Note: the PDK is modified. The flow below ran on ASAP7 with modified .lib files, in which the cells' delays, pin capacitances and power were randomly rescaled. The results are therefore not those of the original ASAP7. The other PDK files (.lef, .gds, wire RC) are unchanged.

--- src/rtl/mem_port_arbiter_pkg.sv ---
// Shared definitions for the unified instruction/data memory port arbiter.
package mem_port_arbiter_pkg;

  typedef enum logic [1:0] {
    IDLE    = 2'd0,
    BUSY_IF = 2'd1,
    BUSY_DM = 2'd2
  } arb_state_t;

  localparam int DEF_MAX_DM_STREAK = 4;
  localparam int DEF_TIMEOUT       = 255;

endpackage

--- src/rtl/mem_port_arbiter_streak_counter.sv ---
// Saturating count of consecutive data grants taken while a fetch was waiting.
module arb_streak_counter
  import mem_port_arbiter_pkg::*;
#(
  parameter int MAX = DEF_MAX_DM_STREAK
) (
  input  logic clk,
  input  logic rst,
  input  logic inc,
  input  logic clr,
  output logic sat
);

  localparam logic [3:0] SAT_VAL = 4'(MAX);

  logic [3:0] cnt;

  always_ff @(posedge clk) begin
    if (rst || clr) begin
      cnt <= '0;
    end else if (inc && cnt != SAT_VAL) begin
      cnt <= cnt + 4'd1;
    end
  end

  assign sat = (cnt == SAT_VAL);

endmodule

--- src/rtl/mem_port_arbiter.sv ---
// Arbitrates fetch and data-stage accesses onto one single-ported memory,
// with data priority, fetch anti-starvation and a response watchdog.
module mem_port_arbiter
  import mem_port_arbiter_pkg::*;
#(
  parameter int AW            = 32,
  parameter int DW            = 32,
  parameter int MAX_DM_STREAK = DEF_MAX_DM_STREAK,
  parameter int TIMEOUT       = DEF_TIMEOUT
) (
  input  logic          clk,
  input  logic          rst,
  input  logic          if_req,
  input  logic [AW-1:0] if_addr,
  output logic [DW-1:0] if_rdata,
  output logic          if_valid,
  output logic          if_stall,
  input  logic          dm_req,
  input  logic          dm_we,
  input  logic [AW-1:0] dm_addr,
  input  logic [DW-1:0] dm_wdata,
  output logic [DW-1:0] dm_rdata,
  output logic          dm_valid,
  output logic          dm_stall,
  output logic          mem_en,
  output logic          mem_we,
  output logic [AW-1:0] mem_addr,
  output logic [DW-1:0] mem_wdata,
  input  logic [DW-1:0] mem_rdata,
  input  logic          mem_ready,
  output logic          err
);

  localparam logic [7:0] WDOG_LAST = 8'(TIMEOUT - 1);

  arb_state_t    state;
  logic [AW-1:0] addr_q;
  logic [DW-1:0] wdata_q;
  logic          we_q;
  logic [7:0]    wdog;
  logic          err_q;

  logic idle, busy, dm_win, if_win, streak_sat, streak_inc, streak_clr;

  assign idle = (state == IDLE);
  assign busy = ~idle;

  // A saturated streak hands the port to a waiting fetch even if data wants it.
  assign dm_win     = idle & dm_req & ~(if_req & streak_sat);
  assign if_win     = idle & if_req & ~dm_win;
  assign streak_inc = dm_win & if_req;
  assign streak_clr = if_win | (dm_win & ~if_req);

  arb_streak_counter #(
    .MAX (MAX_DM_STREAK)
  ) u_streak (
    .clk (clk),
    .rst (rst),
    .inc (streak_inc),
    .clr (streak_clr),
    .sat (streak_sat)
  );

  always_ff @(posedge clk) begin
    if (rst) begin
      state   <= IDLE;
      addr_q  <= '0;
      wdata_q <= '0;
      we_q    <= 1'b0;
      wdog    <= '0;
      err_q   <= 1'b0;
    end else begin
      case (state)
        IDLE: begin
          wdog <= '0;
          if (dm_win) begin
            state   <= BUSY_DM;
            addr_q  <= dm_addr;
            wdata_q <= dm_wdata;
            we_q    <= dm_we;
          end else if (if_win) begin
            state  <= BUSY_IF;
            addr_q <= if_addr;
            we_q   <= 1'b0;
          end
        end
        BUSY_IF, BUSY_DM: begin
          if (mem_ready) begin
            state <= IDLE;
            wdog  <= '0;
          end else if (wdog == WDOG_LAST) begin
            // Abandon the access silently; the requester is still stalled and re-arbitrates.
            state <= IDLE;
            wdog  <= '0;
            err_q <= 1'b1;
          end else begin
            wdog <= wdog + 8'd1;
          end
        end
        default: state <= IDLE;
      endcase
    end
  end

  assign if_valid  = (state == BUSY_IF) & mem_ready;
  assign dm_valid  = (state == BUSY_DM) & mem_ready;
  assign if_rdata  = if_valid ? mem_rdata : '0;
  assign dm_rdata  = dm_valid ? mem_rdata : '0;
  assign if_stall  = if_req & ~if_valid;
  assign dm_stall  = dm_req & ~dm_valid;
  assign mem_en    = busy;
  assign mem_we    = busy & we_q;
  assign mem_addr  = addr_q;
  assign mem_wdata = wdata_q;
  assign err       = err_q;

endmodule

--- config.mk ---
export PLATFORM = asap7
export DESIGN_NAME = mem_port_arbiter
export DESIGN_NICKNAME = d
export VERILOG_FILES = /design/src/rtl/mem_port_arbiter_pkg.sv /design/src/rtl/mem_port_arbiter_streak_counter.sv /design/src/rtl/mem_port_arbiter.sv
export SDC_FILE = /design/constraint.sdc
export NUM_CORES = 1
export LEC_CHECK = 0
export ABC_CLOCK_PERIOD_IN_PS = 250
export BUFFER_PORTS_ARGS = -buffer_cell BUFx3_ASAP7_75t_R
export CORE_MARGIN = 0.5
export CORE_UTILIZATION = 37
export CORNER = TC
export CTS_CLUSTER_DIAMETER = 15
export DETAILED_ROUTE_END_ITERATION = 16
export GPL_TIMING_DRIVEN = 1
export PLACE_DENSITY = 0.69
export SLEW_MARGIN = 40
export SYNTH_ARGS = -nofsm -noshare
export SYNTH_HDL_FRONTEND = slang
export SYNTH_SLANG_ARGS = --single-unit
export TC_NLDM_LIB_FILES = /design/modified/asap7sc7p5t_AO_RVT_TT_nldm_211120.lib /design/modified/asap7sc7p5t_INVBUF_RVT_TT_nldm_220122.lib /design/modified/asap7sc7p5t_OA_RVT_TT_nldm_211120.lib /design/modified/asap7sc7p5t_SIMPLE_RVT_TT_nldm_211120.lib /design/modified/asap7sc7p5t_SEQ_RVT_TT_nldm_220123.lib
--- constraint.sdc ---
# times in ps, capacitances in fF
create_clock -name clk -period 250 [get_ports clk]
set_input_delay 37.5 -clock clk [delete_from_list [all_inputs] [get_ports clk]]
set_output_delay 37.5 -clock clk [all_outputs]
set_load 0.5 [all_outputs]
--- asap7_excerpts/config.mk ---
# Some lines of asap7/config.mk
# A value set with ?= is a default, which the design's own settings replace.
export DONT_USE_CELLS          = *x1p*_ASAP7* *xp*_ASAP7*
export DONT_USE_CELLS          += SDF* ICG*
export PLACE_DENSITY ?= 0.60
export MIN_ROUTING_LAYER       ?= M2
export MIN_CLK_ROUTING_LAYER   ?= M4
export MAX_ROUTING_LAYER       ?= M7
--- asap7_excerpts/tech.lef ---
# Some lines of asap7/lef/asap7_tech_1x_201209.lef
LAYER M2
  TYPE ROUTING ;
  DIRECTION HORIZONTAL ;
  WIDTH 0.018 ;
  PITCH 0.045 0.036 ;
END M2
LAYER M3
  TYPE ROUTING ;
  DIRECTION VERTICAL ;
  PITCH 0.036 ;
  WIDTH 0.018 ;
END M3
LAYER M4
  TYPE ROUTING ;
  DIRECTION HORIZONTAL ;
  PITCH 0.048 ;
  WIDTH 0.024 ;
END M4
LAYER M5
  TYPE ROUTING ;
  DIRECTION VERTICAL ;
  PITCH 0.048 ;
  WIDTH 0.024 ;
END M5
LAYER M6
  TYPE ROUTING ;
  DIRECTION HORIZONTAL ;
  PITCH 0.064 ;
  WIDTH 0.032 ;
END M6
LAYER M7
  TYPE ROUTING ;
  DIRECTION VERTICAL ;
  PITCH 0.064 ;
  WIDTH 0.032 ;
  TYPE ROUTING ;
  DIRECTION VERTICAL ;
END M7
# Some lines of asap7/lef/asap7sc7p5t_28_R_1x_220121a.lef
SITE asap7sc7p5t
  CLASS CORE ;
  SIZE 0.054 BY 0.270 ;
END asap7sc7p5t
--- asap7_excerpts/setRC.tcl ---
# Some lines of asap7/setRC.tcl
# Resistance in kohm and capacitance in fF, per um of wire. Final timing uses extracted values instead.
set_layer_rc -layer M2 -resistance 4.62311E-02 -capacitance 1.84542E-01
set_layer_rc -layer M3 -resistance 3.63251E-02 -capacitance 1.53955E-01
set_layer_rc -layer M4 -resistance 2.03083E-02 -capacitance 1.89434E-01
set_layer_rc -layer M5 -resistance 1.93005E-02 -capacitance 1.71593E-01
set_layer_rc -layer M6 -resistance 1.18619E-02 -capacitance 1.76146E-01
set_layer_rc -layer M7 -resistance 1.25311E-02 -capacitance 1.47030E-01
set_wire_rc -signal -resistance 3.23151E-02 -capacitance 1.73323E-01
set_wire_rc -clock -resistance 5.13971E-02 -capacitance 1.44549E-01
--- asap7_excerpts/modified/cells.lib ---
/* modified .lib (not the original values) */
/* An excerpt, not the whole library; the values are the modified ones that the flow read. Cells:
   for some kinds of gate, the type with the most total area after synthesis (run 1). Some cells of
   the worst setup path after layout (run 1) are included. Some of that path's arcs have their delay
   table, with only the index points near the path's slews and loads. The other tables are samples,
   cut to their first index points. All files have the units and conditions of the first. Other
   cells, attributes and tables are omitted. */
/* /design/modified/asap7sc7p5t_AO_RVT_TT_nldm_211120.lib (modified) */
library (asap7sc7p5t_AO_RVT_TT_nldm_211120) {
  delay_model : table_lookup;
  capacitive_load_unit (1,ff);
  leakage_power_unit : "1pW";
  time_unit : "1ps";
  voltage_unit : "1V";
  nom_voltage : 0.7;
  lu_table_template (delay_template_7x7_x1) {
    variable_1 : input_net_transition;
    variable_2 : total_output_net_capacitance;
  }
  cell (AOI21x1_ASAP7_75t_R) {
    area : 0.11664;
    leakage_power () {
      value : 132.037;
    }
    pin (Y) {
      direction : output;
      function : "(!A1 * !B) + (!A2 * !B)";
      max_capacitance : 23.04;
      timing () {
        related_pin : "A1";
        timing_sense : negative_unate;
        timing_type : combinational;
        cell_rise (delay_template_7x7_x1) {
          index_1 ("5, 10");
          index_2 ("0.36, 0.72");
          values ( \
            "6.08575, 7.22387", \
            "7.01468, 8.142" \
          );
        }
      }
    }
    pin (A1) {
      direction : input;
      capacitance : 1.06802;
      rise_capacitance : 1.05488;
      fall_capacitance : 1.06802;
    }
    pin (A2) {
      direction : input;
      capacitance : 0.924757;
      rise_capacitance : 0.924757;
      fall_capacitance : 0.923966;
    }
    pin (B) {
      direction : input;
      capacitance : 1.089;
      rise_capacitance : 1.089;
      fall_capacitance : 1.0871;
    }
  }
}
/* /design/modified/asap7sc7p5t_INVBUF_RVT_TT_nldm_220122.lib (modified) */
library (asap7sc7p5t_INVBUF_RVT_TT_nldm_211120) {
  lu_table_template (delay_template_7x7_x1) {
    variable_1 : input_net_transition;
    variable_2 : total_output_net_capacitance;
  }
  cell (BUFx10_ASAP7_75t_R) {
    area : 0.20412;
    pin (Y) {
      direction : output;
      function : "A";
      max_capacitance : 368.64;
      timing () {
        related_pin : "A";
        timing_sense : positive_unate;
        timing_type : combinational;
        cell_rise (delay_template_7x7_x1) {
          index_1 ("10, 20, 40");
          index_2 ("23.04, 46.08, 92.16");
          values ( \
            "22.1899, 29.5149, 43.6971", \
            "24.8088, 32.0989, 46.2775", \
            "29.4094, 36.7458, 50.9156" \
          );
        }
      }
    }
    pin (A) {
      direction : input;
      capacitance : 1.08625;
      rise_capacitance : 1.08625;
      fall_capacitance : 1.08606;
    }
  }
  cell (BUFx2_ASAP7_75t_R) {
    area : 0.0729;
    leakage_power () {
      value : 121.419;
    }
    pin (Y) {
      direction : output;
      function : "A";
      max_capacitance : 92.16;
    }
    pin (A) {
      direction : input;
      capacitance : 0.480851;
      rise_capacitance : 0.480851;
      fall_capacitance : 0.480807;
    }
  }
  cell (BUFx3_ASAP7_75t_R) {
    area : 0.08748;
    pin (Y) {
      direction : output;
      function : "A";
      max_capacitance : 92.16;
      timing () {
        related_pin : "A";
        timing_sense : positive_unate;
        timing_type : combinational;
        cell_rise (delay_template_7x7_x1) {
          index_1 ("5, 10, 20");
          index_2 ("1.44, 2.88");
          values ( \
            "11.3486, 13.1298", \
            "12.6599, 14.4323", \
            "15.0955, 16.8502" \
          );
        }
      }
    }
    pin (A) {
      direction : input;
      capacitance : 0.566631;
      rise_capacitance : 0.566631;
      fall_capacitance : 0.566609;
    }
  }
  cell (INVx1_ASAP7_75t_R) {
    area : 0.04374;
    leakage_power () {
      value : 39.9039;
    }
    pin (Y) {
      direction : output;
      function : "!A";
      max_capacitance : 46.08;
    }
    pin (A) {
      direction : input;
      capacitance : 0.644725;
      rise_capacitance : 0.644725;
      fall_capacitance : 0.644433;
    }
  }
  cell (INVx2_ASAP7_75t_R) {
    area : 0.05832;
    pin (Y) {
      direction : output;
      function : "!A";
      max_capacitance : 92.16;
      timing () {
        related_pin : "A";
        timing_sense : negative_unate;
        timing_type : combinational;
        cell_rise (delay_template_7x7_x1) {
          index_1 ("10, 20, 40");
          index_2 ("1.44, 2.88");
          values ( \
            "8.19656, 11.0755", \
            "10.96, 14.671", \
            "14.7202, 19.8827" \
          );
        }
      }
    }
    pin (A) {
      direction : input;
      capacitance : 1.24052;
      rise_capacitance : 1.24052;
      fall_capacitance : 1.23927;
    }
  }
}
/* /design/modified/asap7sc7p5t_OA_RVT_TT_nldm_211120.lib (modified) */
library (asap7sc7p5t_OA_RVT_TT_nldm_211120) {
  lu_table_template (delay_template_7x7_x1) {
    variable_1 : input_net_transition;
    variable_2 : total_output_net_capacitance;
  }
  power_lut_template (power_template_7x7_x1) {
    variable_1 : input_transition_time;
    variable_2 : total_output_net_capacitance;
  }
  cell (OA211x2_ASAP7_75t_R) {
    area : 0.11664;
    leakage_power () {
      value : 205.98;
    }
    pin (Y) {
      direction : output;
      function : "(A1 * B * C) + (A2 * B * C)";
      max_capacitance : 92.16;
      timing () {
        related_pin : "A1";
        timing_sense : positive_unate;
        timing_type : combinational;
        cell_rise (delay_template_7x7_x1) {
          index_1 ("5, 10");
          index_2 ("1.44, 2.88");
          values ( \
            "28.6541, 33.2143", \
            "30.1888, 34.7547" \
          );
        }
      }
      internal_power () {
        related_pin : "C";
        when : "(!A1 * A2 * B)";
        rise_power (power_template_7x7_x1) {
          index_1 ("5, 10, 20");
          index_2 ("1.44, 2.88, 5.76");
          values ( \
            "0.217117, 0.224248, 0.23336", \
            "0.214843, 0.222135, 0.231873", \
            "0.213223, 0.219956, 0.229108" \
          );
        }
      }
    }
    pin (A1) {
      direction : input;
      capacitance : 0.561306;
      rise_capacitance : 0.555591;
      fall_capacitance : 0.561306;
    }
    pin (A2) {
      direction : input;
      capacitance : 0.594444;
      rise_capacitance : 0.594149;
      fall_capacitance : 0.594444;
    }
    pin (B) {
      direction : input;
      capacitance : 0.452884;
      rise_capacitance : 0.452884;
      fall_capacitance : 0.445681;
    }
    pin (C) {
      direction : input;
      capacitance : 0.465122;
      rise_capacitance : 0.465122;
      fall_capacitance : 0.455234;
    }
  }
}
/* /design/modified/asap7sc7p5t_SIMPLE_RVT_TT_nldm_211120.lib (modified) */
library (asap7sc7p5t_SIMPLE_RVT_TT_nldm_211120) {
  lu_table_template (delay_template_7x7_x1) {
    variable_1 : input_net_transition;
    variable_2 : total_output_net_capacitance;
  }
  power_lut_template (power_template_7x7_x1) {
    variable_1 : input_transition_time;
    variable_2 : total_output_net_capacitance;
  }
  cell (AND2x2_ASAP7_75t_R) {
    area : 0.08748;
    leakage_power () {
      value : 110.842;
    }
    pin (Y) {
      direction : output;
      function : "(A * B)";
      max_capacitance : 92.16;
      timing () {
        related_pin : "B";
        timing_sense : positive_unate;
        timing_type : combinational;
        cell_rise (delay_template_7x7_x1) {
          index_1 ("10, 20, 40, 80");
          index_2 ("1.44, 2.88, 5.76");
          values ( \
            "14.519, 17.0067, 21.3334", \
            "16.6222, 19.0915, 23.431", \
            "20.1381, 22.6678, 27.0572", \
            "24.7885, 27.3457, 31.7688" \
          );
        }
      }
    }
    pin (A) {
      direction : input;
      capacitance : 0.546158;
      rise_capacitance : 0.546158;
      fall_capacitance : 0.531216;
    }
    pin (B) {
      direction : input;
      capacitance : 0.594744;
      rise_capacitance : 0.594408;
      fall_capacitance : 0.594744;
    }
  }
  cell (AND3x1_ASAP7_75t_R) {
    area : 0.08748;
    pin (Y) {
      direction : output;
      function : "(A * B * C)";
      max_capacitance : 46.08;
      timing () {
        related_pin : "A";
        timing_sense : positive_unate;
        timing_type : combinational;
        cell_rise (delay_template_7x7_x1) {
          index_1 ("10, 20");
          index_2 ("1.44, 2.88");
          values ( \
            "18.6498, 23.0619", \
            "20.5514, 25.007" \
          );
        }
      }
    }
    pin (A) {
      direction : input;
      capacitance : 0.666423;
      rise_capacitance : 0.665685;
      fall_capacitance : 0.666423;
    }
    pin (B) {
      direction : input;
      capacitance : 0.624907;
      rise_capacitance : 0.624907;
      fall_capacitance : 0.611444;
    }
    pin (C) {
      direction : input;
      capacitance : 0.624088;
      rise_capacitance : 0.624088;
      fall_capacitance : 0.609383;
    }
  }
  cell (NAND2x1_ASAP7_75t_R) {
    area : 0.08748;
    leakage_power () {
      value : 105.833;
    }
    pin (Y) {
      direction : output;
      function : "(!A) + (!B)";
      max_capacitance : 46.08;
      timing () {
        related_pin : "A";
        timing_sense : negative_unate;
        timing_type : combinational;
        cell_rise (delay_template_7x7_x1) {
          index_1 ("5, 10, 20");
          index_2 ("0.72, 1.44, 2.88");
          values ( \
            "9.54693, 12.274, 17.593", \
            "11.1251, 13.9417, 19.2429", \
            "14.4906, 17.2541, 22.6211" \
          );
        }
      }
    }
    pin (A) {
      direction : input;
      capacitance : 1.28724;
      rise_capacitance : 1.28724;
      fall_capacitance : 1.24016;
    }
    pin (B) {
      direction : input;
      capacitance : 1.28743;
      rise_capacitance : 1.2855;
      fall_capacitance : 1.28743;
    }
  }
  cell (NOR2x1_ASAP7_75t_R) {
    area : 0.08748;
    leakage_power () {
      value : 66.4709;
    }
    pin (Y) {
      direction : output;
      function : "(!A * !B)";
      max_capacitance : 46.08;
      timing () {
        related_pin : "A";
        timing_sense : negative_unate;
        timing_type : combinational;
        cell_rise (delay_template_7x7_x1) {
          index_1 ("5, 10, 20");
          index_2 ("0.72, 1.44, 2.88");
          values ( \
            "11.0154, 14.3454, 20.9054", \
            "12.8, 16.1562, 22.7504", \
            "15.6334, 19.3681, 25.9976" \
          );
        }
      }
    }
    pin (A) {
      direction : input;
      capacitance : 1.07146;
      rise_capacitance : 1.03121;
      fall_capacitance : 1.07146;
    }
    pin (B) {
      direction : input;
      capacitance : 1.08838;
      rise_capacitance : 1.08838;
      fall_capacitance : 1.08574;
    }
  }
  cell (OR3x1_ASAP7_75t_R) {
    area : 0.08748;
    leakage_power () {
      value : 96.8108;
    }
    pin (Y) {
      direction : output;
      function : "(A) + (B) + (C)";
      max_capacitance : 46.08;
      timing () {
        related_pin : "A";
        timing_sense : positive_unate;
        timing_type : combinational;
        cell_rise (delay_template_7x7_x1) {
          index_1 ("5, 10, 20");
          index_2 ("0.72, 1.44, 2.88");
          values ( \
            "11.309, 13.9102, 18.8536", \
            "12.7333, 15.3297, 20.2808", \
            "15.1771, 17.7797, 22.7363" \
          );
        }
      }
      internal_power () {
        related_pin : "C";
        rise_power (power_template_7x7_x1) {
          index_1 ("5, 10");
          index_2 ("0.72, 1.44, 2.88");
          values ( \
            "0.120748, 0.1258, 0.130159", \
            "0.116296, 0.121254, 0.126404" \
          );
        }
      }
    }
    pin (A) {
      direction : input;
      capacitance : 0.532358;
      rise_capacitance : 0.532358;
      fall_capacitance : 0.530471;
    }
    pin (B) {
      direction : input;
      capacitance : 0.497756;
      rise_capacitance : 0.487569;
      fall_capacitance : 0.497756;
    }
    pin (C) {
      direction : input;
      capacitance : 0.498013;
      rise_capacitance : 0.486876;
      fall_capacitance : 0.498013;
    }
  }
  cell (XNOR2x2_ASAP7_75t_R) {
    area : 0.16038;
    leakage_power () {
      value : 302.767;
    }
    pin (Y) {
      direction : output;
      function : "(A * B) + (!A * !B)";
      max_capacitance : 92.16;
      timing () {
        related_pin : "A";
        timing_sense : positive_unate;
        timing_type : combinational;
        when : "B";
        cell_rise (delay_template_7x7_x1) {
          index_1 ("5, 10");
          index_2 ("1.44, 2.88");
          values ( \
            "24.802, 28.9877", \
            "26.1096, 30.2948" \
          );
        }
      }
    }
    pin (A) {
      direction : input;
      capacitance : 1.13801;
      rise_capacitance : 1.13302;
      fall_capacitance : 1.13801;
    }
    pin (B) {
      direction : input;
      capacitance : 1.10021;
      rise_capacitance : 1.10021;
      fall_capacitance : 0.977851;
    }
  }
}
/* /design/modified/asap7sc7p5t_SEQ_RVT_TT_nldm_220123.lib (modified) */
library (asap7sc7p5t_SEQ_RVT_TT_nldm_220123) {
  lu_table_template (delay_template_7x7) {
    variable_1 : input_net_transition;
    variable_2 : total_output_net_capacitance;
  }
  power_lut_template (passive_power_template_7x1) {
    variable_1 : input_transition_time;
  }
  cell (DFFHQNx1_ASAP7_75t_R) {
    area : 0.2916;
    leakage_power () {
      value : 298.658;
    }
    pin (QN) {
      direction : output;
      function : "IQN";
      max_capacitance : 46.08;
      timing () {
        related_pin : "CLK";
        timing_sense : non_unate;
        timing_type : rising_edge;
        cell_fall (delay_template_7x7) {
          index_1 ("10, 20, 40");
          index_2 ("0.72, 1.44");
          values ( \
            "41.9504, 46.6062", \
            "44.862, 49.5191", \
            "49.8794, 54.5293" \
          );
        }
      }
    }
    pin (CLK) {
      direction : input;
      capacitance : 0.631399;
      rise_capacitance : 0.631041;
      fall_capacitance : 0.631399;
      internal_power () {
        when : "(!D * !QN)";
        fall_power (passive_power_template_7x1) {
          index_1 ("5, 10, 20");
          values ( \
            "0.849279, 0.844199, 0.835469" \
          );
        }
      }
    }
    pin (D) {
      direction : input;
      capacitance : 0.743233;
      rise_capacitance : 0.743233;
      fall_capacitance : 0.739089;
    }
    ff (IQN,IQNN) {
      clocked_on : "CLK";
      next_state : "!D";
    }
  }
}
# results with the modified .lib
Word-level counts from Yosys, hierarchy flattened
Cells that the tools add are included.
{"block": "word_totals", "out_inout_bits": 135, "ff_bits": 80, "word_cells": 60, "memories": 0, "rom_bits": 0, "in_bits": 134, "mem_bits_rw": 0, "latchBits": 0}
{"block": "classes", "add_sub_neg": 2, "bitwise": 20, "n_lt_le_gt_ge": 0, "mux": 14, "eq_ne": 7, "n_reduce_logical": 10, "n_shift": 0, "multipliers": 0, "n_div": 0}
{"cell": "$mux 32", "n": 4}
{"cell": "$mux 8", "n": 2}
{"cell": "$pmux 8 s2", "n": 1}
{"cell": "$and 1x1->1", "n": 12}
{"cell": "$add 8x1->8 const B", "n": 1}
{"cell": "$eq 8x8->1 const B", "n": 1}
{"cell": "$mux 2", "n": 4}
{"cell": "$not 1->1", "n": 7}
{"cell": "$reduce_and 2->1", "n": 3}
{"cell": "$add 4x1->4 const B", "n": 1}
{"cell": "$eq 4x3->1 const B", "n": 1}
{"cell": "$ne 4x3->1 const B", "n": 1}
{"cell": "$pmux 2 s2", "n": 1}
{"cell": "$reduce_bool 2->1", "n": 2}
{"cell": "$ne 3x1->1 const B", "n": 1}
{"cell": "$ne 3x3->1 const B", "n": 1}
{"cell": "$reduce_and 3->1", "n": 1}
{"cell": "$eq 2x1->1 const B", "n": 1}
{"cell": "$eq 2x2->1 const B", "n": 1}
{"cell": "$logic_not 2->1", "n": 1}
{"cell": "$mux 1", "n": 2}
{"cell": "$reduce_or 2->1", "n": 1}
{"cell": "$logic_and 1x1->1", "n": 1}
{"cell": "$logic_or 1x1->1", "n": 1}
{"cell": "$or 1x1->1", "n": 1}

Longest topological paths before layout
Gate-level depths: netlist (run 1).
{"block": "logic_depth", "depth_word": 9, "ltp_mapped": 8, "ltp_nobuf": 4}

Cells and area by module
From an unflattened synthesis (run 1), not the netlist that was laid out.
{"block": "unflattened", "hier_cells": 500, "hier_area_um2": 61.105}
{"module": "mem_port_arbiter", "area_per_inst_um2": 57.781, "cells_per_inst": 474, "instances": 1}
{"module": "arb_streak_counter", "area_per_inst_um2": 3.324, "cells_per_inst": 26, "instances": 1}

Worst setup path after synthesis (run 1)
OpenSTA, ideal clock, no wires.
{"block": "synth_path", "kind": "register to register", "from": "reg wdog[2]", "to": "reg wdog[7]", "period_less_slack_ps": 204.4, "t_arrival_ps": 192.6, "setup_slack_ps": 45.6, "path_stages_with_launch": 5, "path_buffers": 0, "path_cell_list": "DFFHQNx1 OR5x1 OR4x1 XOR2x2 AND2x2"}
{"block": "synth_between", "elab_chain_cells": 4}
{"element": "start, declared", "line_no": "mem_port_arbiter.sv:40", "text": "logic [7:0] wdog;"}
{"element": "start signal, assigned", "line_no": "mem_port_arbiter.sv:97", "text": "wdog <= wdog + 8'd1;"}
{"element": "$add 8x1->8 / $eq 8x8->1 (equally long branches)", "line_no": "mem_port_arbiter.sv:97, mem_port_arbiter.sv:91"}
{"element": "$mux 8 (*)", "line_no": "mem_port_arbiter.sv:91", "text": "end else if (wdog == WDOG_LAST) begin"}
{"element": "$mux 8 (*)", "line_no": "mem_port_arbiter.sv:88", "text": "if (mem_ready) begin"}
{"element": "$pmux 8 s2 (*)", "line_no": "mem_port_arbiter.sv:73", "text": "case (state)"}
Mark *: on every way between the ends. The rest lies on a longest branch, timed or not.
A chain may end at the register's enable or synchronous reset.

Final worst setup path (run 1)
{"block": "layout_path", "from": "reg state[1]", "to": "out dm_rdata[31]"}
{"block": "layout_between", "elab_chain_cells": 3}
{"element": "start, declared", "line_no": "mem_port_arbiter.sv:36", "text": "arb_state_t state;"}
{"element": "start signal, assigned", "line_no": "mem_port_arbiter.sv:66", "text": "state <= IDLE;"}
{"element": "start signal, assigned", "line_no": "mem_port_arbiter.sv:77", "text": "state <= BUSY_DM;"}
{"element": "start signal, assigned", "line_no": "mem_port_arbiter.sv:82", "text": "state <= BUSY_IF;"}
{"element": "$eq 2x2->1", "line_no": "mem_port_arbiter.sv:106", "text": "assign dm_valid = (state == BUSY_DM) & mem_ready;"}
{"element": "$and 1x1->1", "line_no": "mem_port_arbiter.sv:106"}
{"element": "$mux 32", "line_no": "mem_port_arbiter.sv:108", "text": "assign dm_rdata = dm_valid ? mem_rdata : '0;"}
{"element": "end, declared", "line_no": "mem_port_arbiter.sv:22", "text": "output logic [DW-1:0] dm_rdata,"}
Every way passes these cells.

Use of the excerpt's cells after synthesis (run 1)
{"lib_cell": "DFFHQNx1", "n": 80, "total_area_um2": 23.328}
{"lib_cell": "OA211x2", "n": 65, "total_area_um2": 7.582}
{"lib_cell": "OR3x1", "n": 69, "total_area_um2": 6.036}
{"lib_cell": "AND2x2", "n": 68, "total_area_um2": 5.949}
{"lib_cell": "AOI21x1", "n": 34, "total_area_um2": 3.966}
{"lib_cell": "INVx1", "n": 78, "total_area_um2": 3.412}
{"lib_cell": "BUFx2", "n": 26, "total_area_um2": 1.895}
{"lib_cell": "AND3x1", "n": 9, "total_area_um2": 0.787}
{"lib_cell": "BUFx3", "n": 8, "total_area_um2": 0.700}
{"lib_cell": "NAND2x1", "n": 7, "total_area_um2": 0.612}
{"lib_cell": "NOR2x1", "n": 6, "total_area_um2": 0.525}
{"lib_cell": "XNOR2x2", "n": 2, "total_area_um2": 0.321}
{"lib_cell": "INVx2", "n": 1, "total_area_um2": 0.058}
{"lib_cell": "other types (17)", "n": 80, "total_area_um2": 9.710}
{"lib_cell": "all cells", "n": 533, "total_area_um2": 64.881}

Worst setup path after layout (run 1), arc by arc
Loads are pin plus wire capacitance. Wire resistance can move a delay away from a plain table lookup.
{"block": "layout_path_start", "kind": "register to output", "launch_clock_arrival_ps": 46.5}
{"lib_cell": "DFFHQNx1", "pins": "CLK -> QN", "edge_in_out": "rise -> fall", "wire_delay_in_ps": 0.0, "in_slew_ps": 20.8, "fanout": 1, "load_cap_fF": 0.58, "cell_delay_ps": 44.1, "t_out_ps": 90.7}
{"lib_cell": "BUFx3", "pins": "A -> Y", "edge_in_out": "fall -> fall", "wire_delay_in_ps": 0.0, "in_slew_ps": 15.2, "fanout": 8, "load_cap_fF": 11.32, "cell_delay_ps": 23.3, "t_out_ps": 114.0}
{"lib_cell": "INVx2", "pins": "A -> Y", "edge_in_out": "fall -> rise", "wire_delay_in_ps": 1.0, "in_slew_ps": 24.0, "fanout": 2, "load_cap_fF": 1.49, "cell_delay_ps": 11.8, "t_out_ps": 126.8}
{"lib_cell": "AND3x1", "pins": "A -> Y", "edge_in_out": "rise -> rise", "wire_delay_in_ps": 0.1, "in_slew_ps": 12.9, "fanout": 1, "load_cap_fF": 1.49, "cell_delay_ps": 19.3, "t_out_ps": 146.2}
{"lib_cell": "BUFx10", "pins": "A -> Y", "edge_in_out": "rise -> rise", "wire_delay_in_ps": 0.2, "in_slew_ps": 13.4, "fanout": 34, "load_cap_fF": 24.69, "cell_delay_ps": 20.4, "t_out_ps": 166.7}
{"lib_cell": "AND2x2", "pins": "B -> Y", "edge_in_out": "rise -> rise", "wire_delay_in_ps": 9.6, "in_slew_ps": 37.1, "fanout": 1, "load_cap_fF": 0.74, "cell_delay_ps": 18.4, "t_out_ps": 194.7}
{"lib_cell": "BUFx3", "pins": "A -> Y", "edge_in_out": "rise -> rise", "wire_delay_in_ps": 0.1, "in_slew_ps": 6.6, "fanout": 1, "load_cap_fF": 0.67, "cell_delay_ps": 10.8, "t_out_ps": 205.6}
{"block": "layout_path_end", "t_arrival_ps": 205.6, "required_time_ps": 212.5, "setup_slack_ps": 6.9}

# results with the modified .lib
==> results of run 1 <==
==> cell families after synthesis <==
family	count (synthesis)	synth area share
compound gates	110	0.1966
simple gates	211	0.2982
xor+xnor	4	0.009888
flops	80	0.3596
buf+inv	128	0.1357
==> final timing paths <==
kind | start | to | slack [ps] | cells after the start
setup / recovery | state[1] | dm_rdata[31] | 7 | 6
hold / removal | rst | we_q | 11 | 3
setup reg to reg | state[0] | mem_addr[7] | 30 | 7
hold reg to reg | wdog[6] | wdog[6] | 56 | 2
==> report_power, final <==
part / switching, W / total [W] / internal [W] / leakage [nW]
registers: 0.0000184 / 0.000644 / 0.000625 / 23.4
logic: 0.000114 / 0.000401 / 0.000288 / 69.5
clock network: 0.000157 / 0.000296 / 0.000139 / 1.28
total: 0.000289 / 0.00134 / 0.00105 / 94.2
==> sequential cells by signal, summed over array words and instances, names as in the netlist <==
name	count
mem_wdata	32
mem_addr	32
state	2
err	1
wdog	8
we_q	1
u_streak.cnt	4
==> cell usage in the layout (no fill, tap or decap), drive strengths merged <==
cell type  count
AND2          69
AND3           9
AND4           3
AND5           1
AO21           1
AO32           2
AOI21         34
BUF          301
DFFHQN        80
INV           86
NAND2          7
NAND3          1
NOR2           7
NOR3           2
OA21           3
OA211         65
OAI21          5
OR2           34
OR3           69
OR4            6
OR5            3
XNOR2          2
XOR2           2
==> through the flow <==
stage / util / setup slack (ps) / hold WS [ps] / std cells / area (sq um)
finish: 0.5268 / 6.876 / 10.64 / 888 / 89.96
global route: 0.5268 / 1.404 / 7.530 / 888 / 89.96
floorplan: - / 45.62 / 50.49 / 533 / 64.88
detailed placement: 0.5152 / 27.56 / 51.59 / 867 / 87.98
CTS: 0.5241 / 0.6744 / 9.158 / 885 / 89.49
global placement: 0.5152 / 30.84 / 51.17 / 867 / 87.98
==> cell type report <==
| class | count | area [sq um] | area share |
|---|---|---|---|
| repair buffers | 292 | 26.23 | 0.2916 |
| inverters | 79 | 3.485 | 0.03874 |
| clock inverters | 7 | 0.4374 | 0.004862 |
| multi-input cells | 325 | 32.76 | 0.3642 |
| well taps | 96 | 2.799 | 0.03112 |
| clock buffers | 9 | 0.9185 | 0.01021 |
| flip-flops and latches | 80 | 23.33 | 0.2593 |
==> worst max-delay path, stage by stage (launching register included) <==
cell and delay (ps):
DFFHQNx1 44, BUFx3 23, INVx2 12, AND3x1 19, BUFx10 20, AND2x2 18, BUFx3 11
==> layer usage <==
metal	track usage	wire (um)	up-vias
M1	-	-	2271
M2	0.2063	580	2850
M3	0.1890	755	440
M4	0.03778	177	211
M5	0.05009	163	2
M6	0	0	0
M7	0	0	-
==> timing repair <==
action	in CTS	in global routing
resized for setup	0	6
endpoints found under the hold margin	2	0
gates cloned	0	1
hold buffers	1	0
setup buffers	1	2
endpoints found under the setup margin	33	63
==> out/qor.log, run 1 <==
INFO  synthesis      netlist_instances=533
INFO  grt            first_pass_grt_wire_length=2556um
INFO  route          vias=5774
INFO  grt            number_of_global_route_vias_before_repair=5725
INFO  route          post-route-drc-count=0
INFO  synthesis      netlist-cell-type-count=30
INFO  sta            setup-tns-final=0ps
INFO  worst_setup_path data_required_time_of_the_worst_path=213ps
INFO  sta            post-route-period-util=0.9725
INFO  clock_network  deepest_level_of_the_cts_h_tree=3
INFO  sta            setup_repair_after_global_routing_missed_its_margin=false
INFO  placement      port_buffers=268
INFO  sta            final.setup_skew=3.020ps
INFO  final_layout   antenna-diode-count=0
INFO  worst_setup_path worst-setup-path-type=flop to output port
INFO  synthesis      ys.flop_type=DFFHQNx1
INFO  grt            globalRouteTotalUtil=0.09836
INFO  grt            grt.overflow.total=0
INFO  synthesis      synth_largest_type_area_fraction=0.3596
INFO  power          total_power=0.001341W
INFO  synthesis      syn-num-nets=667
INFO  sta            hold_viol=0
INFO  floorplanning  ioPinCount=269
INFO  clock_network  cts_root_buffer=BUFx4
INFO  floorplanning  fp.dieArea=202.8squm
INFO  worst_setup_path crit_path_start_kind=flop
INFO  route          drt-initial-drc-count=123
INFO  synthesis      ys_ff_latch=80
INFO  min_path       holdCritPathClass=input pin to flop
INFO  floorplanning  die-height=14.24um
INFO  route          number_of_routed_nets_with_antenna_violations=0
INFO  synthesis      synthDominantAreaCellType=DFFHQNx1
INFO  route          routed_wirelength=1677um
INFO  clock_network  ctsLongestPathBuffers=2
INFO  placement      globalplace.congestion=0.5770
INFO  synthesis      postSynth.asyncResetShare=0
INFO  worst_setup_path critPathCaptureType=output port
INFO  clock_network  cts_buffers=9
INFO  final_layout   fin_nets=921
INFO  synthesis      post_synthesis_cell_area=64.88squm
INFO  sta            final_setup_violation_count=0
INFO  clock_network  cts_tree=built
INFO  clock_network  clkSlewWorstSetupHoldPaths=22ps
INFO  grt            grt_max_degree=66
INFO  synthesis      post_synth_main_area_contributors=DFFHQNx1 (36%), OA211x2 (12%), OR3x1 (9.3%)
INFO  sta            worstMarginPinSlew=110.4ps
INFO  sta            max_freq=4113MHz
INFO  sta            finalMaxSlewViolations=0
INFO  floorplanning  placeableCoreArea=170.8squm
INFO  synthesis      synthesis.area_per_instance=0.1217squm
INFO  final_layout   filler_cell_count=919
INFO  clock_network  clock_latency=47ps
INFO  synthesis      yosysWarningCount=1
INFO  sta            timing.max_slew.rel_slack=0.6551
INFO  placement      place.detailed.hpwl=1282um
INFO  sta            post_layout_minimum_cycle_time=243.1ps
INFO  floorplanning  dieWidth=14.24um
INFO  route          wl_per_cell=1.889um
INFO  run_status     run_status=finished clean
INFO  final_layout   synthToLayoutAreaGrowth=38.65%
INFO  route          drtPass1Iterations=4
INFO  power          worst_ir_drop_vdd=4.795mV
INFO  clock_network  clock_sink_count=80
INFO  synthesis      commonest_cells_in_the_netlist=DFFHQNx1 (80), INVx1 (78), OR3x1 (69), AND2x2 (68), OA211x2 (65)
INFO  floorplanning  initial_core_util=0.3800
INFO  final_layout   drive_gt1_frac=0.6149
INFO  flow_run       cap_violations=0
INFO  route          route.detailed.vias_per_inst=6.502
INFO  power          leakagePower=94.24nW
INFO  synthesis      synth.most_common_cell=DFFHQNx1
INFO  synthesis      synth-seq-area-share=0.3596
INFO  power          pwr_density_cell=14910nW/um^2
INFO  worst_setup_path worstPathMaxFanout=34
INFO  worst_setup_path arrival_time_of_data_at_the_critical_path_endpoint=206ps
INFO  floorplanning  core.rowCount=48
Note: power is estimated with default switching activity, not from simulation.
==> inputs of run 2 (changes only) <==
--- a/config.mk
+++ b/config.mk
@@ -17,5 +17,7 @@
 export SLEW_MARGIN = 40
 export SYNTH_ARGS = -nofsm -noshare
 export SYNTH_HDL_FRONTEND = slang
+export SYNTH_HIERARCHICAL = 1
+export SYNTH_MINIMUM_KEEP_SIZE = 0
 export SYNTH_SLANG_ARGS = --single-unit
 export TC_NLDM_LIB_FILES = /design/modified/asap7sc7p5t_AO_RVT_TT_nldm_211120.lib /design/modified/asap7sc7p5t_INVBUF_RVT_TT_nldm_220122.lib /design/modified/asap7sc7p5t_OA_RVT_TT_nldm_211120.lib /design/modified/asap7sc7p5t_SIMPLE_RVT_TT_nldm_211120.lib /design/modified/asap7sc7p5t_SEQ_RVT_TT_nldm_220123.lib
# results with the modified .lib
==> run 2 against run 1 <==
- critical path depth is the same
- critical path type unchanged
- utilization grew 2.9 points
- hold slack lost 3.2 ps
- combinational power grew 14%
- sequential power is essentially flat
- synthesized cell count shrank 6.2%
- largest cell class unchanged
- non-clock buffer count grew 8
- die area shrank 5.4%
- synthesized area shrank 5.8%
- total power grew 7.6%
- sequential share of layout area shrank 0.071 points
- flip-flop and latch count is the same
==> out/qor.log, run 2 <==
INFO  run_status     run_status=finished clean
INFO  grt            grt_max_degree=43
INFO  route          routed_wirelength=1613um
INFO  sta            finalMaxSlewViolations=0
INFO  power          comb_power_share=0.317
INFO  synthesis      netlist_instances=500
INFO  grt            number_of_global_route_vias_before_repair=5416
INFO  clock_network  cts_root_buffer=BUFx4
INFO  power          seq_power_share=0.447
INFO  sta            setup_repair_after_global_routing_missed_its_margin=false
INFO  final_layout   layout.cells.most_common_list=BUFx3 (288), DFFHQNx1 (80), INVx1 (73)
INFO  final_layout   fin_nets=904
INFO  sta            post_layout_minimum_cycle_time=240.1ps
INFO  sta            final_setup_violation_count=0
INFO  sta            worstMarginPinSlew=62.91ps
INFO  worst_setup_path data_required_time_of_the_worst_path=213ps
INFO  min_path       worst_hold_path.endpoint=err
INFO  sta            setup-tns-final=0ps
INFO  sta            post-route-period-util=0.9606
INFO  floorplanning  die-height=13.85um
INFO  power          total_power=0.001443W
INFO  route          route.detailed.vias_per_inst=6.215
INFO  synthesis      synth.most_common_cell=DFFHQNx1
INFO  placement      port_buffers=268
INFO  synthesis      netlist-cell-type-count=31
INFO  grt            globalRouteTotalUtil=0.1014
INFO  grt            grt.overflow.total=0
INFO  worst_setup_path crit_family=buffers and inverters
INFO  worst_setup_path crit_path_cell_trace=BUFx3, BUFx3, AND3x4, BUFx10, AND2x2, BUFx3
INFO  sta            hold_viol=0
INFO  clock_network  clkSlewWorstSetupHoldPaths=24ps
INFO  placement      detailedPlace.worstSlack=10.89ps
INFO  synthesis      commonest_cells_in_the_netlist=DFFHQNx1 (80), INVx1 (77), AND2x2 (71), OA211x2 (57), OR2x2 (56)
INFO  synthesis      ys_ff_latch=80
INFO  route          post-route-drc-count=0
INFO  sta            max_freq=4164MHz
INFO  final_layout   synthToLayoutAreaGrowth=47.63%
INFO  route          drtPass1Iterations=4
INFO  worst_setup_path cp_slowest_cell=DFFHQNx1
INFO  worst_setup_path arrival_time_of_data_at_the_critical_path_endpoint=203ps
INFO  floorplanning  placeableCoreArea=162.4squm
INFO  worst_setup_path worst_r2r_path_depth=7
INFO  final_layout   drive_gt1_frac=0.7265
INFO  floorplanning  ioPinCount=269
INFO  worst_setup_path path_common_cell=BUFx3
INFO  synthesis      yosysWarningCount=33
INFO  clock_network  clock_sink_count=80
INFO  power          p_sw=0.0003262W
INFO  synthesis      syn-num-nets=634
INFO  min_path       holdCritPathClass=input pin to flop
INFO  worst_setup_path worst-path-buf-inv=4
INFO  sta            final.setup_skew=3.403ps
INFO  synthesis      post_synth_main_area_contributors=DFFHQNx1 (38%), OA211x2 (11%), AND2x2 (10%)
INFO  floorplanning  initial_core_util=0.3762
INFO  worst_setup_path crit_path_start_kind=flop
INFO  synthesis      synth-seq-area-share=0.3818
INFO  synthesis      synthDominantAreaCellType=DFFHQNx1
INFO  min_path       timing.hold.worst_path_depth=3
INFO  clock_network  cts_tree=built
INFO  route          wl_per_cell=1.856um
INFO  placement      place.detailed.hpwl=1237um
INFO  sta            holdWs=7.474ps
INFO  power          worst_ir_drop_vdd=6.983mV
INFO  worst_setup_path worst-setup-path-type=flop to output port
INFO  route          vias=5401
INFO  min_path       min_from=rst
INFO  worst_setup_path r2r_setup_slack=12ps
INFO  worst_setup_path cp_slowest_stage_delay=51ps
INFO  clock_network  ctsLongestPathBuffers=2
INFO  floorplanning  core.rowCount=47
INFO  worst_setup_path r2r-start=u_streak/cnt[2]
INFO  worst_setup_path worstPathMaxFanout=17
INFO  worst_setup_path critPathCaptureType=output port
INFO  sta            timing.max_slew.rel_slack=0.8034
INFO  sta            finalWorstSetupSlack=9.857ps
INFO  final_layout   filler_cell_count=832
INFO  clock_network  cts_buffers=9
INFO  placement      globalplace.congestion=0.5456
INFO  floorplanning  fp.dieArea=191.8squm
INFO  final_layout   antenna-diode-count=0
INFO  synthesis      postSynth.asyncResetShare=0
INFO  route          drt-initial-drc-count=76
INFO  synthesis      post_synthesis_cell_area=61.11squm
INFO  synthesis      synthesis.area_per_instance=0.1222squm
INFO  route          number_of_routed_nets_with_antenna_violations=0
INFO  final_layout   fin_util=0.5554
INFO  final_layout   leading_cell_type_in_the_layout_fill_and_taps_excluded=BUFx3
INFO  power          pwr-share-clk=0.236
INFO  clock_network  clock_latency=48ps
INFO  power          internal_power=0.001117W
INFO  clock_network  deepest_level_of_the_cts_h_tree=3
INFO  synthesis      synth_largest_type_area_fraction=0.3818
INFO  floorplanning  dieWidth=13.85um
INFO  power          leakagePower=98.10nW
INFO  flow_run       cap_violations=0
INFO  synthesis      ys.flop_type=DFFHQNx1
INFO  power          switching_share=0.2260
INFO  power          pwr_density_cell=16000nW/um^2
INFO  worst_setup_path cp_num_cells=6
INFO  worst_setup_path reg2reg_to=mem_wdata[31]
INFO  grt            first_pass_grt_wire_length=2542um
==> run 2: cell count changes after synthesis, sizes merged, moves of 3 or more <==
cell,previous run,this run
OR3,69,5
AOI21,34,1
OA22,0,23
OR2,34,56
OA21,3,23
AO21,1,12
BUF,49,41
OA211,65,57
AND4,3,10
OAI21,5,2
==> run 2: stage by stage <==
stage | std cells | area, sq um
floorplan | 500 | 61.50
global placement | 845 | 86.82
detailed placement | 845 | 86.82
CTS | 864 | 89.61
global route | 869 | 90.21
finish | 869 | 90.21
==> run 2: worst min-delay path, stage by stage <==
cell and delay [ps]:
BUFx2 10, BUFx3 15, AOI21x1 7
==> run 2: layout make-up <==
type / instances / area, sq um / share of cell area
multi-input cells: 302 / 31.39 / 0.3480
clock inverters: 7 / 1.385 / 0.01535
well taps: 94 / 2.741 / 0.03039
clock buffers: 9 / 0.9185 / 0.01018
inverters: 77 / 3.455 / 0.03831
flip-flops and latches: 80 / 23.33 / 0.2586
repair buffers: 300 / 26.99 / 0.2992
==> run 2: worst max path at each step <==
stage | from | end | slack [ps]
2_1_floorplan | u_streak/cnt[2] | u_streak/cnt[2] | -9
3_3_place_gp | u_streak/cnt[2] | u_streak/cnt[2] | 15
3_5_place_dp | u_streak/cnt[2] | u_streak/cnt[2] | 11
4_1_cts | state[0] | if_rdata[8] | 0.05
5_1_grt | state[0] | if_rdata[8] | 2
6_report | state[0] | dm_rdata[15] | 10
==> run 2: routing by layer <==
| layer | vias to the layer above | global-route usage | wire length (um) |
|---|---|---|---|
| M7 | - | 0 | 0 |
| M6 | 0 | 0 | 0 |
| M5 | 0 | 0.03338 | 72 |
| M4 | 120 | 0.04069 | 174 |
| M3 | 375 | 0.1989 | 738 |
| M2 | 2718 | 0.2225 | 628 |
| M1 | 2188 | - | - |
==> run 2: kinds of logic after synthesis <==
| kind of cell | after synthesis | share of synthesized area |
|---|---|---|
| xor gates and xnor gates | 4 | 0.01050 |
| and+or+nand+nor | 175 | 0.2601 |
| DFF | 80 | 0.3818 |
| AOI/OAI and AO/OA | 123 | 0.2381 |
| buffers and inverters | 118 | 0.1095 |
==> run 2: repair_timing <==
| action | CTS | global route |
|---|---|---|
| endpoints found under the hold margin | 1 | 0 |
| pin swaps | 0 | 0 |
| hold buffers | 1 | 0 |
| setup buffers | 0 | 5 |
| resized for setup | 7 | 4 |
| endpoints found under the setup margin | 64 | 71 |
| cloned | 2 | 0 |
==> run 2: power by group through the flow <==
stage | sequential, W | clock [W] | combinational [W]
2_1_floorplan | 0.000667 | 0 | 0.000233
3_3_place_gp | 0.000669 | 0 | 0.000448
3_5_place_dp | 0.000669 | 0 | 0.000450
4_1_cts | 0.000645 | 0.000344 | 0.000455
5_1_grt | 0.000647 | 0.000356 | 0.000474
6_report | 0.000645 | 0.000340 | 0.000458
==> inputs of run 3 (changes only) <==
--- a/config.mk
+++ b/config.mk
@@ -14,6 +14,7 @@
 export DETAILED_ROUTE_END_ITERATION = 16
 export GPL_TIMING_DRIVEN = 1
 export PLACE_DENSITY = 0.69
+export RECOVER_POWER = 100
 export SLEW_MARGIN = 40
 export SYNTH_ARGS = -nofsm -noshare
 export SYNTH_HDL_FRONTEND = slang
==> constraint.sdc (replaced) <==
# times in ps, capacitances in fF
create_clock -name clk -period 250 [get_ports clk]
set_input_delay 50 -clock clk [delete_from_list [all_inputs] [get_ports clk]]
set_output_delay 50 -clock clk [all_outputs]
set_load 0.5 [all_outputs]
# results with the modified .lib
==> run 3 against run 2 <==
- worst setup slack got worse by 4.1 ps
- hold slack gained 3.0 ps
- cell count down 0.12%
- utilization shrank 0.88 points
- total power down 3.6%
- register-to-register slack worse by 5 ps
- largest power group unchanged
==> out/qor.log, run 3 (synthesis results as in run 2) <==
INFO  clock_network  ctsLongestPathBuffers=2
INFO  sta            post_layout_minimum_cycle_time=244.3ps
INFO  final_layout   leading_cell_type_in_the_layout_fill_and_taps_excluded=BUFx3
INFO  floorplanning  placeableCoreArea=162.4squm
INFO  clock_network  cts_hold_repair.buffers=0
INFO  grt            number_of_global_route_vias_before_repair=5302
INFO  worst_setup_path critPathCaptureType=output port
INFO  power          leakagePower=95.55nW
INFO  sta            final_setup_violation_count=0
INFO  worst_setup_path crit_path_cell_trace=BUFx3, INVx3, AND3x4, BUFx12f, AND2x2, BUFx3
INFO  placement      port_buffers=268
INFO  route          route.detailed.vias_per_inst=6.357
INFO  clock_network  cts_buffers=9
INFO  grt            grt.overflow.total=0
INFO  clock_network  clock_latency=48ps
INFO  clock_network  cts_tree=built
INFO  sta            worstMarginPinSlew=80.45ps
INFO  grt            grt_max_degree=41
INFO  route          vias=5518
INFO  route          drt-initial-drc-count=85
INFO  sta            final.setup_skew=3.568ps
INFO  grt            globalRouteTotalUtil=0.1047
INFO  floorplanning  initial_core_util=0.3762
INFO  clock_network  cts_root_buffer=BUFx4
INFO  sta            timing.max_slew.rel_slack=0.7486
INFO  floorplanning  die-height=13.85um
INFO  clock_network  clkSlewWorstSetupHoldPaths=22ps
INFO  final_layout   final_area=88.78squm
INFO  route          routed_wirelength=1665um
INFO  floorplanning  ioPinCount=269
INFO  sta            post-route-period-util=0.9772
INFO  power          worst_ir_drop_vdd=5.071mV
INFO  final_layout   layout.cells.most_common_list=BUFx3 (225), DFFHQNx1 (80), INVx1 (74)
INFO  worst_setup_path crit_path_start_kind=flop
INFO  floorplanning  dieWidth=13.85um
INFO  worst_setup_path cp_slowest_cell=DFFHQNx1
INFO  sta            setup_repair_after_global_routing_missed_its_margin=true
INFO  grt            first_pass_grt_wire_length=2582um
INFO  route          number_of_routed_nets_with_antenna_violations=0
INFO  worst_setup_path worst_r2r_path_depth=5
INFO  sta            finalMaxSlewViolations=0
INFO  clock_network  deepest_level_of_the_cts_h_tree=3
INFO  worst_setup_path worstPathMaxFanout=16
INFO  floorplanning  core.rowCount=47
INFO  sta            hold_viol=0
INFO  placement      place.detailed.hpwl=1277um
INFO  worst_setup_path cp_slowest_stage_delay=51ps
INFO  final_layout   antenna-diode-count=0
INFO  placement      dpl_cell_area=86.50squm
INFO  final_layout   synthToLayoutAreaGrowth=45.29%
INFO  min_path       holdCritPathClass=input pin to flop
INFO  run_status     run_status=finished clean
INFO  worst_setup_path data_required_time_of_the_worst_path=200ps
INFO  power          pwr_density_cell=15660nW/um^2
INFO  final_layout   fin_nets=903
INFO  final_layout   final_cell_count_no_fill=868
INFO  worst_setup_path worst-setup-path-type=flop to output port
INFO  placement      globalplace.congestion=0.5449
INFO  floorplanning  fp.dieArea=191.8squm
INFO  sta            max_freq=4093MHz
INFO  flow_run       cap_violations=0
INFO  worst_setup_path path_common_cell=BUFx3
INFO  route          drtPass1Iterations=4
INFO  route          wl_per_cell=1.918um
INFO  worst_setup_path arrival_time_of_data_at_the_critical_path_endpoint=194ps
INFO  route          post-route-drc-count=0
INFO  final_layout   drive_gt1_frac=0.7222
INFO  placement      placedCellCount=844
INFO  clock_network  clock_sink_count=80
INFO  sta            setup-tns-final=0ps
INFO  min_path       timing.hold.worst_path_depth=2
[run 3: report_power, final]
| part | internal [W] | total, W | switching (W) |
|---|---|---|---|
| sequential | 0.000634 | 0.000645 | 0.0000111 |
| combinational | 0.000305 | 0.000434 | 0.000129 |
| clock | 0.000144 | 0.000311 | 0.000167 |
[run 3: worst paths after layout]
path	startpoint	end	slack, ps
setup / recovery	state[1]	dm_rdata[7]	6
setup reg to reg	state[0]	mem_addr[26]	7
hold reg to reg	err	err	46
hold / removal	rst	err	10
[run 3: layer usage]
metal | global-route usage | wire [um] | up-vias
M5 | 0.03552 | 82 | 0
M6 | 0 | 0 | 0
M2 | 0.2225 | 598 | 2799
M3 | 0.2055 | 782 | 407
M1 | - | - | 2187
M4 | 0.04871 | 203 | 125
M7 | 0 | 0 | -
[run 3: metrics by stage]
step | setup WS (ps) | hold slack [ps] | power (W) | utilization
finish | 5.707 | 10.49 | 0.001391 | 0.5466
global route | -2.630 | 6.007 | 0.001424 | 0.5466
CTS | 0.9617 | 9.138 | 0.001416 | 0.5484
detailed placement | 16.43 | 46.69 | 0.001114 | 0.5326
global placement | 18.91 | 45.43 | 0.001111 | 0.5326
floorplan | -8.646 | 43.55 | 0.0009000 | -
[run 3: timing repair]
item,CTS,global route
endpoints found under the setup margin,66,68
setup buffers,4,1
resized for setup,11,11
pin swaps,0,1
gates cloned,2,1
[run 3: area by class of cell]
type                            instances  area, sq um
Clock inverter                          7       0.7290
Clock buffer                            9       0.9185
Multi-Input combinational cell        302        31.52
Sequential cell                        80        23.33
Tap cell                               94        2.741
Fill cell                             851        73.63
Inverter                               77        3.485
Timing Repair Buffer                  299        26.05
[run 3: critical path, delay by kind of cell (launching register included)]
family,cells,cell delay [ps]
buf+inv,4,55
simple gates,2,37
flops,1,51
